$ cat config.mk
export PLATFORM = ihp-sg13g2
export DESIGN_NAME = led_breath_pwm
export DESIGN_NICKNAME = d
export VERILOG_FILES = /design/src/rtl/led_pkg.sv /design/src/rtl/led_pwm_ch.sv /design/src/rtl/led_breath_pwm.sv
export SDC_FILE = /design/constraint.sdc
export NUM_CORES = 1
export LEC_CHECK = 0
export BUFFER_PORTS_ARGS = -buffer_cell sg13g2_buf_2
export CAP_MARGIN = 10
export CORE_MARGIN = 25
export CORE_UTILIZATION = 57
export CTS_CLUSTER_DIAMETER = 50
export DETAILED_ROUTE_END_ITERATION = 12
export GPL_ROUTABILITY_DRIVEN = 0
export PLACE_DENSITY_LB_ADDON = 0.12
export SYNTH_ARGS = -nofsm -noshare
export SYNTH_HDL_FRONTEND = slang
export SYNTH_SLANG_ARGS = --single-unit
export TNS_END_PERCENT = 20
$ cat constraint.sdc
create_clock -name Clk50M -period 1.19 [get_ports Clk50M]
set_input_delay 0.1785 -clock Clk50M [delete_from_list [all_inputs] [get_ports Clk50M]]
set_output_delay 0.1785 -clock Clk50M [all_outputs]
set_load 0.05 [all_outputs]
$ cat src/rtl/led_pkg.sv
// Shared types, default constants and the triangle-wave helper for the LED breathing PWM.
package led_pkg;

    typedef enum logic [1:0] {
        ST_IDLE = 2'd0,
        ST_RUN  = 2'd1,
        ST_STOP = 2'd2
    } led_state_e;

    localparam int unsigned PWM_W_DEF  = 8;
    localparam int unsigned NUM_CH_DEF = 8;
    localparam int unsigned PWM_MAX    = (1 << PWM_W_DEF) - 1;
    localparam int unsigned CH_OFFSET  = (1 << (PWM_W_DEF + 1)) / NUM_CH_DEF;

    // Triangle of a (w+1)-bit phase: rising half passes the low bits, falling half inverts them.
    function automatic logic [31:0] tri_wave(input logic [31:0] p, input int unsigned w);
        logic [31:0] mask;
        mask = (32'd1 << w) - 32'd1;
        return p[w] ? (~p & mask) : (p & mask);
    endfunction

endpackage

$ cat src/rtl/led_pwm_ch.sv
// One PWM channel: compares the shared counter with this channel's duty and registers the LED bit.
module led_pwm_ch #(
    parameter int unsigned PWM_W          = 8,
    parameter bit          LED_ACTIVE_LOW = 1'b1
) (
    input  logic             Clk50M,
    input  logic             Rst_n,
    input  logic [PWM_W-1:0] duty,
    input  logic [PWM_W-1:0] pwm_cnt,
    output logic             led
);

    logic lit;

    // Lit while the counter is below the duty; duty 0 never lights, duty PWM_MAX always does.
    always_comb begin
        lit = (pwm_cnt < duty);
    end

    // Register the drive level, applying the board's LED polarity.
    always_ff @(posedge Clk50M or negedge Rst_n) begin
        if (!Rst_n) begin
            led <= LED_ACTIVE_LOW;
        end else begin
            led <= LED_ACTIVE_LOW ? ~lit : lit;
        end
    end

endmodule

$ cat src/rtl/led_breath_pwm.sv
// Breathing LED bank: upstream 2 kHz ticks step a triangle phase, channels are phase-staggered PWM.
// Optional build macro LED_BREATH_GAMMA_EN squares each duty for a perceptual ramp.
module led_breath_pwm
    import led_pkg::*;
#(
    parameter int unsigned PWM_W          = PWM_W_DEF,
    parameter int unsigned STEP_TICKS     = 4,
    parameter int unsigned NUM_CH         = NUM_CH_DEF,
    parameter bit          LED_ACTIVE_LOW = 1'b1
) (
    input  logic              Clk50M,
    input  logic              Rst_n,
    input  logic              Tick_n,
    input  logic              En,
    output logic [NUM_CH-1:0] Led,
    output logic [PWM_W-1:0]  Duty,
    output logic              Dir,
    output logic              Busy
);

    localparam int unsigned PH_W    = PWM_W + 1;
    localparam int unsigned PH_OFF  = (1 << PH_W) / NUM_CH;
    localparam int unsigned DIV_W   = (STEP_TICKS > 1) ? $clog2(STEP_TICKS) : 1;
    localparam int unsigned PWM_TOP = (1 << PWM_W) - 2;  // last count, so period is PWM_MAX

    led_state_e        state;
    logic [PH_W-1:0]   ph;
    logic [PH_W-1:0]   ph_next;
    logic [DIV_W-1:0]  div_cnt;
    logic [PWM_W-1:0]  pwm_cnt;
    logic              tick_prev;
    logic              tick;
    logic              step;

    // Falling-edge tick detect and divider terminal count.
    always_comb begin
        tick    = tick_prev & ~Tick_n;
        step    = tick && (div_cnt == DIV_W'(STEP_TICKS - 1));
        ph_next = ph + PH_W'(1);
    end

    // Run/stop state machine with the tick divider and the phase accumulator.
    always_ff @(posedge Clk50M or negedge Rst_n) begin
        if (!Rst_n) begin
            state     <= ST_IDLE;
            ph        <= '0;
            div_cnt   <= '0;
            tick_prev <= 1'b1;
        end else begin
            tick_prev <= Tick_n;
            unique case (state)
                ST_IDLE: begin
                    // A tick coinciding with the start request is deliberately dropped.
                    ph      <= '0;
                    div_cnt <= '0;
                    if (En) begin
                        state <= ST_RUN;
                    end
                end
                ST_RUN, ST_STOP: begin
                    if (step) begin
                        div_cnt <= '0;
                        ph      <= ph_next;
                    end else if (tick) begin
                        div_cnt <= div_cnt + DIV_W'(1);
                    end
                    if (state == ST_RUN) begin
                        if (!En) begin
                            state <= ST_STOP;
                        end
                    end else if (En) begin
                        state <= ST_RUN;
                    end else if (step && (ph_next == '0)) begin
                        // Channel 0 has just faded to zero, so the bank goes dark cleanly.
                        state <= ST_IDLE;
                    end
                end
                default: begin
                    state <= ST_IDLE;
                end
            endcase
        end
    end

    // Free-running PWM counter shared by all channels.
    always_ff @(posedge Clk50M or negedge Rst_n) begin
        if (!Rst_n) begin
            pwm_cnt <= '0;
        end else if (pwm_cnt == PWM_W'(PWM_TOP)) begin
            pwm_cnt <= '0;
        end else begin
            pwm_cnt <= pwm_cnt + PWM_W'(1);
        end
    end

    // Status outputs decoded from the phase and state registers.
    always_comb begin
        Dir  = ~ph[PH_W-1];
        Busy = (state != ST_IDLE);
    end

    for (genvar i = 0; i < NUM_CH; i++) begin : g_ch
        logic [PH_W-1:0]  ph_ch;
        logic [PWM_W-1:0] tri_ch;
        logic [PWM_W-1:0] duty_ch;
        logic [PWM_W-1:0] duty_gated;

        assign ph_ch  = ph + PH_W'(i * PH_OFF);
        assign tri_ch = PWM_W'(tri_wave(32'(ph_ch), PWM_W));

`ifdef LED_BREATH_GAMMA_EN
        logic [2*PWM_W-1:0] sq;
        assign sq      = tri_ch * tri_ch;
        assign duty_ch = sq[2*PWM_W-1:PWM_W];
`else
        assign duty_ch = tri_ch;
`endif

        // Idle forces every channel dark even though staggered phases are non-zero.
        assign duty_gated = (state == ST_IDLE) ? '0 : duty_ch;

        if (i == 0) begin : g_duty
            assign Duty = duty_ch;
        end

        led_pwm_ch #(
            .PWM_W         (PWM_W),
            .LED_ACTIVE_LOW(LED_ACTIVE_LOW)
        ) u_ch (
            .Clk50M (Clk50M),
            .Rst_n  (Rst_n),
            .duty   (duty_gated),
            .pwm_cnt(pwm_cnt),
            .led    (Led[i])
        );
    end

endmodule

; Word-level counts from Yosys, hierarchy flattened
; Cells that the tools add are included.
[op_classes]
add_sub_neg = 10
magnitude_cmp = 8
eq_ne = 9
n_mux = 28
bitwise_logic = 19
reduce_logical = 10
[ops]
columns = operator, n
row1 = 2-to-1 mux 8 bit, 17
row2 = less-than comparator 8 bit, 8
row3 = inverter 8 bit, 8
row4 = adder 9 bit (second input constant), 4
row5 = adder 9 x 8 -> 9 bit (second input constant), 2
row6 = case mux 9 bit (2 select lines), 1
row7 = 2-to-1 mux 2 bit, 7
row8 = inverter 1 bit, 10
row9 = adder 9 x 1 -> 9 bit (second input constant), 1
row10 = adder 9 x 7 -> 9 bit (second input constant), 1
row11 = zero test 9 bit, 1
row12 = 2-to-1 mux 9 bit, 1
row13 = adder 8 x 1 -> 8 bit (second input constant), 1
row14 = == test 8 bit (second input constant), 1
row15 = case mux 2 bit (2 select lines), 2
row16 = != test 3 bit (second input constant), 2
row17 = == test 2 bit (second input constant), 2
row18 = != test 2 bit (second input constant), 2
row19 = != test 4 bit (second input constant), 1
row20 = AND reduction 2 bit, 2
row21 = nonzero test 2 bit, 2
row22 = AND reduction 3 bit, 1
row23 = adder 2 x 1 -> 2 bit (second input constant), 1
row24 = == test 2 x 1 -> 1 bit (second input constant), 1
row25 = 4 further kinds, 5
[totals]
reg_bits = 30
in_bits = 4
out_inout_bits = 18
word_cells = 97

; Longest topological paths before layout
; Gate-level depths: netlist of run 1.
[logic_depth]
ltp_word = 8
ltp_mapped = 9

; Modules after synthesis
; From an unflattened synthesis of run 1, not the netlist that was laid out.
[hier_totals]
hier_cells = 439
area_unflattened_um2 = 5315.3
[by_module_without_submodules]
columns = mod, n_inst, cells_per_inst, area_per_inst_um2, seq_area_each_um2
row1 = led_breath_pwm, 1, 239, 3226.0, 1077.8
row2 = led_pwm_ch, 8, 25, 261.2, 49.0

; Worst setup path after synthesis of run 1
; Ideal clock, no wire load.
[synth_timing]
kind = flip-flop to flip-flop
from = reg ph[8]
to = reg g_ch[7].u_ch.led
setup_time_ns = 0.123
arrival_time_ns = 1.383
path_slack_ns = -0.316
path_stages_with_launch = 8
n_path_buf = 1
period_less_slack_ns = 1.506
path_cell_list = dfrbpq_1 buf_8 xor2_1 xor2_1 a22oi_1 nand3_1 a221oi_1 o21ai_1
[synth_via]
elab_chain_len = 5
[synth_rtl]
columns = item, line_no
row1 = "start, declared", led_breath_pwm.sv:27  ; logic [PH_W-1:0] ph;
row2 = "start signal, assigned", led_breath_pwm.sv:63  ; ph <= ph_next;
row3 = adder 9 bit, led_breath_pwm.sv:108  ; assign ph_ch = ph + PH_W'(i * PH_OFF);
row4 = 2-to-1 mux 8 bit, led_pkg.sv:19  ; return p[w] ? (~p & mask) : (p & mask);
row5 = 2-to-1 mux 8 bit, led_breath_pwm.sv:120  ; assign duty_gated = (state == ST_IDLE) ? '0 : duty_ch;
row6 = less-than comparator 8 bit, led_pwm_ch.sv:17  ; lit = (pwm_cnt < duty);
row7 = inverter 1 bit, led_pwm_ch.sv:25  ; led <= LED_ACTIVE_LOW ? ~lit : lit;
row8 = "end signal, assigned", led_pwm_ch.sv:25
row9 = "end, declared", led_pwm_ch.sv:10  ; output logic led
; No other way between the ends.
; A chain may end at the register's enable or synchronous reset.

; Final worst setup path of run 1
[layout_timing]
from = reg ph[8]
to = reg g_ch[3].u_ch.led
[layout_via]
elab_chain_len = 5
[layout_rtl]
columns = item, line_no
row1 = adder 9 x 8 -> 9 bit, led_breath_pwm.sv:108
row2 = 2-to-1 mux 8 bit, led_pkg.sv:19
row3 = 2-to-1 mux 8 bit, led_breath_pwm.sv:120
row4 = less-than comparator 8 bit, led_pwm_ch.sv:17
row5 = inverter 1 bit, led_pwm_ch.sv:25
row6 = "end signal, assigned", led_pwm_ch.sv:25
row7 = "end, declared", led_pwm_ch.sv:10
; No other way between the ends.

==> results of run 1 <==
-- worst max-delay path, delay by kind of cell, from the launching register on --
kind                   cells  cell delay [ps]
XOR/XNOR                   2              400
AND/OR/NAND/NOR            1               70
AO/OA/AOI/OAI              3              280
buffers and inverters      2              220
flip-flops                 1              230
-- cells in the final DEF, fill, tap and decap left out, drive strengths merged, types with 8 or more instances in the layout --
master	instances
nand3	27
nand2	38
inv	39
o21ai	61
xnor2	25
nand2b	15
mux2	8
xor2	13
dfrbpq	30
a21oi	26
a22oi	24
and2	11
nor2	32
a21o	10
a221oi	18
buf	194
-- cells by family after synthesis --
kind of cell              synth area share (%)
DFF                                       25.6
muxes                                     2.53
buffers and inverters                     11.4
AOI/OAI and AO/OA                         25.2
and+or+nand+nor                           25.6
xor gates and xnor gates                  9.62
-- path summary, 6_finish.rpt --
path                          start               end  slack, ps
max                           ph[8]  g_ch[3].u_ch.led       -120
min                          Tick_n         tick_prev         70
max reg2reg                   ph[8]  g_ch[3].u_ch.led       -120
min reg2reg                state[0]          state[1]        360
max in group asynchronous     Rst_n  g_ch[7].u_ch.led        690
min in group asynchronous     Rst_n  g_ch[6].u_ch.led        190
-- where the power goes --
part           internal [mW]  switching (mW)
sequential              1.37         0.00953
clock                  0.282           0.270
combinational         0.0676           0.141
total                   1.72           0.420
-- layout make-up --
type | count | area (um^2)
clock buffers | 9 | 131
repair buffers | 185 | 1680
inverters | 37 | 214
flip-flops and latches | 30 | 1480
clock inverters | 2 | 10.9
multi-input cells | 351 | 3640
fillers | 483 | 2660
-- registers in the layout, summed over array words and instances, names as in the netlist --
name and count:
ph 9, state 2, pwm_cnt 8, tick_prev 1
g_ch.u_ch.led 8, div_cnt 2
-- layer usage --
layer	track usage [%]	wire [um]	up-vias
Metal5	0	4	-
Metal4	0.726	1280	2
Metal3	13.1	6210	225
Metal2	22.6	7030	1789
Metal1	-	-	1934
-- repair_timing --
item / 4_1_cts / 5_1_grt
endpoints found under the setup margin: 20 / 22
gates resized for setup: 28 / 21
setup buffers: 10 / 6
pin swaps: 14 / 19
==> flow_summary_export.csv, run 1 <==
group,metric,value,unit
timing,hold_violations,0,
worst_setup_path,worstPathArrival,1430,ps
clock_tree,cts_buffers,9,
timing,finalSetupViolations,12,
pwr,p_total,2.14,mW
placed_design,portBuffers,21,
timing,setup_slack,-123,ps
detailed_routing,detail_route.wl_per_cell,23.6,um
detailed_routing,antenna_left,0,
synth,yosysMostFrequentCell,"o21ai_1",
hold_path,whs_path_depth,2,
detailed_routing,vias,3950,
clock_tree,clk_pin_slew,40,ps
clock_tree,clock_latency,220,ps
floorplanning,io_pins,22,
floorplanning,dieWidth,150,um
worst_setup_path,critPathMaxFanout,7,
clock_tree,cts_sinks,30,
timing,fin_skew,6.00,ps
pwr,peakVddDrop,0.00504,V
worst_setup_path,ff2ff_path_depth,8,
timing,drv_fanout,0,
grt,grt_use_total,8.81,%
clock_tree,root_buffer,"buf_4",
synth,yosysWarnings,1,
final_layout,finish.utilization,72.9,%
worst_setup_path,crit_type,"reg -> reg",
floorplanning,dieHeight,150,um
floorplanning,start_util,58.4,%
timing,finalCritPeriodShare,110,%
grt,grt-ovfl-total,0,
final_layout,area_delta_synth_final,24.8,%
placed_design,placed_cell_area,6680,um^2
placed_design,dpl.hpwl,11500,um
timing,timing.hold.ws,68.0,ps
timing,rsz0062_at_grt,"true",
synth,synthTopCellsByCount,"61 x o21ai_1, 45 x buf_1, 38 x nand2_1, 37 x inv_1, 32 x nor2_1",
grt,grt_pass1_wl,22800,um
floorplanning,dieArea,22600,um^2
synth,synth_top_area_share,25.6,%
synth,synthTopCellsByArea,"dfrbpq_1 26%, o21ai_1 9.7%, xnor2_1 6.3%",
detailed_routing,drc,0,
timing,period_needed,1310,ps
synth,ys_seq_area_share,25.6,%
worst_setup_path,end_kind,"register",
pwr,p_per_area,300,nW/um^2
worst_setup_path,crit_chain,"buf_8 > xor2_1 > xor2_1 > buf_2 > or2_1 > o21ai_1 > a21o_1 > a21o_1",
synth,synth_area,5730,um^2
hold_path,hold_path.class,"in -> reg",
clock_tree,clk_path_buf_depth,2,
placed_design,pre_cts_ws,-147,ps
clock_tree,cts_tree,"built",
status,violations,"setup timing",
synth,syn-mean-instance-area,12.1,um^2
floorplanning,coreArea,9810,um^2
floorplanning,placementRows,26,
grt,antenna_found_initial,0,
timing,fin_setup_tns,-769,ps
timing,slew_viol_final,0,
detailed_routing,drtIter0Drc,314,
pwr,p_leak,213,nW
final_layout,instances_no_fill,614,
synth,synth_flop_cell,"dfrbpq_1",
worst_setup_path,required,1300,ps
timing,slew_headroom,90.3,%
grt,grt_max_degree,9,
worst_setup_path,critPathSlowestCell,"dfrbpq_2",
synth,synth_cell_type_count,31,
clock_tree,ctsHoldBuffers,0,
detailed_routing,wl,14500,um
timing,tightest_slew,243,ps
synth,syn_nets,478,
final_layout,layout.nets,618,
synth,synth_top_area_cell,"dfrbpq_1",
synth,syn_inst,474,
detailed_routing,drtPass1Iterations,4,
final_layout,post-route-cell-area,7150,um^2
clock_tree,htree_levels,3,
flow_run,drv_cap,0,
worst_setup_path,max_stage_delay,230,ps
worst_setup_path,start_kind,"register",
final_layout,drive_above_1_share,14.7,%
final_layout,antenna_cells,0,
placed_design,dpl.cell_count,588,
grt,grt_pass1_vias,3671,
floorplanning,tap_cells,0,
status,status,"finished with violations",
synth,synth_seq_cells,30,
detailed_routing,vias_per_cell,6.43,
timing,fmax,762,MHz
Power figures use the tool's default switching activity.
==> run 2: changes to the inputs <==
- CELL_PAD_IN_SITES_DETAIL_PLACEMENT: unset -> 1
- CELL_PAD_IN_SITES_GLOBAL_PLACEMENT: unset -> 2
- CORE_UTILIZATION: 57 -> 35
- PLACE_DENSITY_LB_ADDON: 0.12 -> 0.08
==> run 2 against run 1 <==
The run still ends with setup timing unresolved. Global-route usage down 1.2 points. Clock skew grew 2.2 ps. Sequential power about the same. Power grew 2.6%. Register-to-register slack worse by 80 ps. Non-clock buffer count rose by 1. Count of clock-buffer cells in the layout stayed put. Cell count up 0.16%. Critical path depth is 1 higher. Worst setup slack lost 81 ps. Die area grew 40%. Critical path type unchanged. Critical endpoint unchanged. Largest power group unchanged.
==> flow_summary_export.csv, run 2 (synthesis gave the netlist of run 1 again) <==
group,metric,value,unit
timing,hold_violations,0,
detailed_routing,antenna_left,0,
worst_setup_path,crit_family,"compound AO/OA/AOI/OAI gates",
worst_setup_path,cp_num_buf_inv,3,
final_layout,largestRegisters,"ph x9, g_ch.u_ch.led x8, pwm_cnt x8",
timing,finalSetupViolations,16,
clock_tree,cts_tree,"built",
final_layout,largest_reg_flops,9,
timing,rsz0062_at_grt,"true",
floorplanning,dieWidth,178,um
detailed_routing,drtPass1Iterations,4,
grt,grt_max_degree,9,
final_layout,antenna_cells,0,
final_layout,instances_no_fill,615,
placed_design,dpl.hpwl,13900,um
placed_design,portBuffers,21,
grt,antenna_found_initial,0,
status,violations,"setup timing",
timing,slew_headroom,89.2,%
timing,period_needed,1390,ps
worst_setup_path,critPathMaxFanout,6,
floorplanning,dieArea,31700,um^2
pwr,peakVddDrop,0.00673,V
timing,fin_setup_tns,-1850,ps
final_layout,layout.nets,619,
pwr,p_leak,512,nW
clock_tree,clk_pin_slew,50,ps
clock_tree,cts_buffers,9,
worst_setup_path,start_kind,"register",
detailed_routing,vias_per_cell,6.24,
worst_setup_path,crit_chain,"buf_1 > buf_8 > buf_8 > or3_1 > and2_2 > mux2_1 > o21ai_1 > a21o_1 > a21o_1",
final_layout,drive_above_1_share,15.3,%
timing,slew_viol_final,0,
floorplanning,tap_cells,0,
clock_tree,cts_sinks,30,
final_layout,regMostFlops,"ph",
pwr,p_per_area,305,nW/um^2
grt,grt_pass1_vias,3982,
timing,tightest_slew,271,ps
worst_setup_path,ff2ff_setup_slack,-200,ps
flow_run,drv_cap,0,
worst_setup_path,crit_type,"reg -> reg",
floorplanning,placementRows,33,
final_layout,area_delta_synth_final,25.7,%
placed_design,dpl.cell_count,588,
grt,grt_use_total,7.59,%
worst_setup_path,end_kind,"register",
timing,finalCritPeriodShare,117,%
placed_design,placed_cell_area,6730,um^2
timing,drv_fanout,0,
floorplanning,start_util,36.1,%
status,status,"finished with violations",
detailed_routing,drc,0,
clock_tree,ctsHoldBuffers,0,
detailed_routing,vias,3836,
grt,grt-ovfl-total,0,
final_layout,final_cell_mix,"117 x buf_1, 61 x o21ai_1, 45 x buf_2, 38 x nand2_1, 34 x inv_1",
hold_path,hold_path.class,"in -> reg",
clock_tree,htree_levels,3,
worst_setup_path,max_stage_delay,200,ps
timing,setup_slack,-204,ps
timing,fin_skew,8.23,ps
detailed_routing,detail_route.wl_per_cell,28.0,um
floorplanning,io_pins,22,
grt,grt_pass1_wl,26900,um
timing,fmax,717,MHz
worst_setup_path,critPathSlowestCell,"dfrbpq_2",
floorplanning,coreArea,15900,um^2
final_layout,final_common_cell,"buf_1",
clock_tree,clock_latency,230,ps
clock_tree,root_buffer,"buf_4",
detailed_routing,wl,17200,um
worst_setup_path,worstPathArrival,1510,ps
clock_tree,clk_path_buf_depth,2,
detailed_routing,drtIter0Drc,175,
floorplanning,dieHeight,178,um
worst_setup_path,required,1310,ps
final_layout,post-route-cell-area,7210,um^2
run 2: report_power, final:
group	switching [mW]	internal (mW)
Combinational	0.150	0.0766
Sequential	0.0108	1.37
Clock	0.306	0.282
Total	0.467	1.73
run 2: path summary, 6_finish.rpt:
kind                               start               end  cells past startpoint
worst max-delay path               ph[8]  g_ch[3].u_ch.led                      9
worst min-delay path                  En          state[1]                      2
worst max register to register     ph[8]  g_ch[3].u_ch.led                      9
worst min register to register  state[0]          state[1]                      2
max in group asynchronous          Rst_n             ph[5]                      2
min in group asynchronous          Rst_n        div_cnt[1]                      2
run 2: per-stage QoR:
stage                     hold slack (ps)  power [mW]  utilization, %  worst slack, ps
after floorplan                       229        1.53               -             -306
after global placement                297        1.62            42.4             -251
after detailed placement              301        1.63            42.4             -246
after CTS                            47.9        2.21            44.7             -200
after global routing                 34.8        2.29            45.4             -277
final                                57.1        2.20            45.4             -204
run 2: repair_timing:
action	4_1_cts	5_1_grt
gates resized for setup	33	16
setup buffers	9	7
cloned	0	0
endpoints found under the setup margin	20	28
pin swaps	14	22
run 2: layout make-up:
type                    count  area, um^2
inverters                  37         210
flip-flops and latches     30        1480
fillers                  1248        8660
clock inverters             2        10.9
multi-input cells         351        3610
repair buffers            186        1760
clock buffers               9         131
run 2: layer usage:
layer / up-vias / GRT usage (%) / wire length, um / share of wire, %
Metal2: 1808 / 18.9 / 9180 / 53
Metal4: 2 / 0.259 / 533 / 3.1
Metal1: 1939 / - / - / -
Metal5: - / 0 / 30 / 0.17
Metal3: 87 / 12.0 / 7480 / 43
==> run 3: changes to the inputs <==
- PLACE_DENSITY: unset -> 0.8
- PLACE_DENSITY_LB_ADDON: 0.08 -> unset
==> run 3 against run 2 <==
The flow still finishes with violations (setup timing). Sequential power about the same. Flip-flop and latch count unchanged. Register-to-register slack improved by 50 ps. Sequential share of layout area increased by 0.30 points. Combinational power decreased by 2%. Clock power decreased by 3%. Count of clock-buffer cells in the layout unchanged. Non-clock buffer count decreased by 12. Largest cell class unchanged. Largest power group unchanged.
==> flow_summary_export.csv, run 3 (synthesis gave the netlist of run 1 again) <==
group,metric,value,unit
pwr,p_leak,520,nW
hold_path,hold_path.class,"in -> reg",
final_layout,largest_reg_flops,9,
floorplanning,dieArea,31700,um^2
timing,fin_setup_tns,-1120,ps
timing,slew_viol_final,0,
grt,grt_pass1_wl,26200,um
status,status,"finished with violations",
worst_setup_path,ff2ff_path_depth,8,
timing,rsz0062_at_grt,"true",
final_layout,drive_above_1_share,16.3,%
worst_setup_path,required,1290,ps
flow_run,drv_cap,0,
worst_setup_path,worstPathArrival,1440,ps
detailed_routing,detail_route.wl_per_cell,28.4,um
pwr,p_clk_share,26.1,%
detailed_routing,drtPass1Iterations,4,
timing,timing.hold.ws,68.0,ps
hold_path,holdCritStartpoint,"Tick_n",
final_layout,final_cell_mix,"102 x buf_1, 61 x o21ai_1, 50 x buf_2, 38 x nand2_1, 35 x inv_1",
placed_design,portBuffers,21,
worst_setup_path,crit_chain,"xnor2_1 > buf_2 > xnor2_1 > buf_1 > o21ai_1 > a221oi_1 > o21ai_1 > a22oi_1",
worst_setup_path,reg2reg_to,"g_ch[2].u_ch.led",
timing,fmax,746,MHz
final_layout,multi_input_area,3630,um^2
final_layout,layout.nets,607,
grt,antenna_found_initial,0,
final_layout,finish.utilization,44.8,%
timing,tightest_slew,327,ps
floorplanning,start_util,36.1,%
detailed_routing,drc,0,
clock_tree,clk_pin_slew,40,ps
worst_setup_path,max_stage_delay,220,ps
pwr,combPwrFrac,10.2,%
pwr,switching_share,20.6,%
worst_setup_path,start_kind,"register",
grt,grt_use_total,7.33,%
floorplanning,coreArea,15900,um^2
pwr,p_total,2.18,mW
grt,grt_max_degree,9,
timing,hold_violations,0,
pwr,p_seq_share,63.7,%
clock_tree,cts_buffers,9,
pwr,p_int,1.73,mW
status,violations,"setup timing",
clock_tree,ctsHoldBuffers,0,
floorplanning,dieWidth,178,um
floorplanning,placementRows,33,
final_layout,antenna_cells,0,
worst_setup_path,crit_type,"reg -> reg",
worst_setup_path,critPathSlowestCell,"dfrbpq_2",
timing,slew_headroom,87.0,%
clock_tree,clk_path_buf_depth,2,
final_layout,regMostFlops,"ph",
pwr,peakVddDrop,0.00814,V
detailed_routing,drtIter0Drc,257,
final_layout,final_common_cell,"buf_1",
timing,finalCritPeriodShare,113,%
final_layout,regArea,1480,um^2
clock_tree,cts_tree,"built",
clock_tree,cts_sinks,30,
pwr,p_per_area,306,nW/um^2
clock_tree,clock_latency,230,ps
timing,fin_skew,8.60,ps
clock_tree,root_buffer,"buf_4",
detailed_routing,antenna_left,0,
timing,period_needed,1340,ps
detailed_routing,vias_per_cell,6.39,
floorplanning,tap_cells,0,
pwr,switchingPower,0.449,mW
hold_path,min_delay_worst_endpoint,"tick_prev",
worst_setup_path,timing.rr.start,"ph[8]",
final_layout,largestRegisters,"ph x9, g_ch.u_ch.led x8, pwm_cnt x8",
clock_tree,htree_levels,3,
detailed_routing,vias,3852,
worst_setup_path,end_kind,"register",
timing,drv_fanout,0,
floorplanning,io_pins,22,
grt,grt_pass1_vias,3832,
floorplanning,dieHeight,178,um
timing,setup_slack,-150,ps
worst_setup_path,critPathMaxFanout,6,
placed_design,dpl.hpwl,13500,um
grt,grt-ovfl-total,0,
timing,finalSetupViolations,13,
detailed_routing,wl,17100,um
hold_path,whs_path_depth,2,
worst_setup_path,ff2ff_setup_slack,-150,ps
final_layout,area_delta_synth_final,23.9,%
final_layout,nFillCells,1220,
run 3: what timing repair did:
action,in CTS,in global routing
setup buffers,8,4
pin swaps,20,14
resized for setup,31,21
setup endpoints to repair,18,25
run 3: layout make-up:
class | count | share of cell area [%]
Sequential cell | 30 | 20.9
Clock buffer | 9 | 1.84
Timing Repair Buffer | 174 | 23.1
Clock inverter | 2 | 0.153
Inverter | 37 | 2.99
Multi-Input combinational cell | 351 | 51.1
run 3: per-stage QoR:
stage	worst slack [ps]	cell area (um^2)	instances
CTS	-103	6990	600
finish	-150	7110	603
detailed placement	-205	6630	581
global route	-214	7110	603
global placement	-152	6630	581
floorplan	-306	5730	474
run 3: how the worst max path moves through the flow:
stage	from	endpoint	slack, ps	cells after the start
3_5_place_dp	ph[8]	g_ch[6].u_ch.led	-210	8
2_1_floorplan	ph[8]	g_ch[3].u_ch.led	-310	7
5_1_grt	ph[8]	g_ch[2].u_ch.led	-210	8
6_report	ph[8]	g_ch[2].u_ch.led	-150	8
4_1_cts	ph[8]	g_ch[2].u_ch.led	-100	8
3_3_place_gp	ph[8]	g_ch[2].u_ch.led	-150	8
run 3: critical path, delay by kind of cell (launching register included):
family / cells / cell delay (ps)
compound gates: 4 / 410
buf+inv: 2 / 260
flops: 1 / 220
xor+xnor: 2 / 310
run 3: layer usage:
metal	routed length (um)	track usage, %	up-vias
Metal1	-	-	1918
Metal2	9040	19.3	1812
Metal3	7180	10.8	122
Metal4	888	0.360	0
Metal5	0	0	-
run 3: power by group through the flow:
stage	combinational (mW)	sequential [mW]	clock, mW
after floorplan	0.133	1.39	0
after global placement	0.217	1.40	0
after detailed placement	0.221	1.40	0
after CTS	0.222	1.38	0.583
after global routing	0.242	1.39	0.630
final	0.222	1.39	0.568
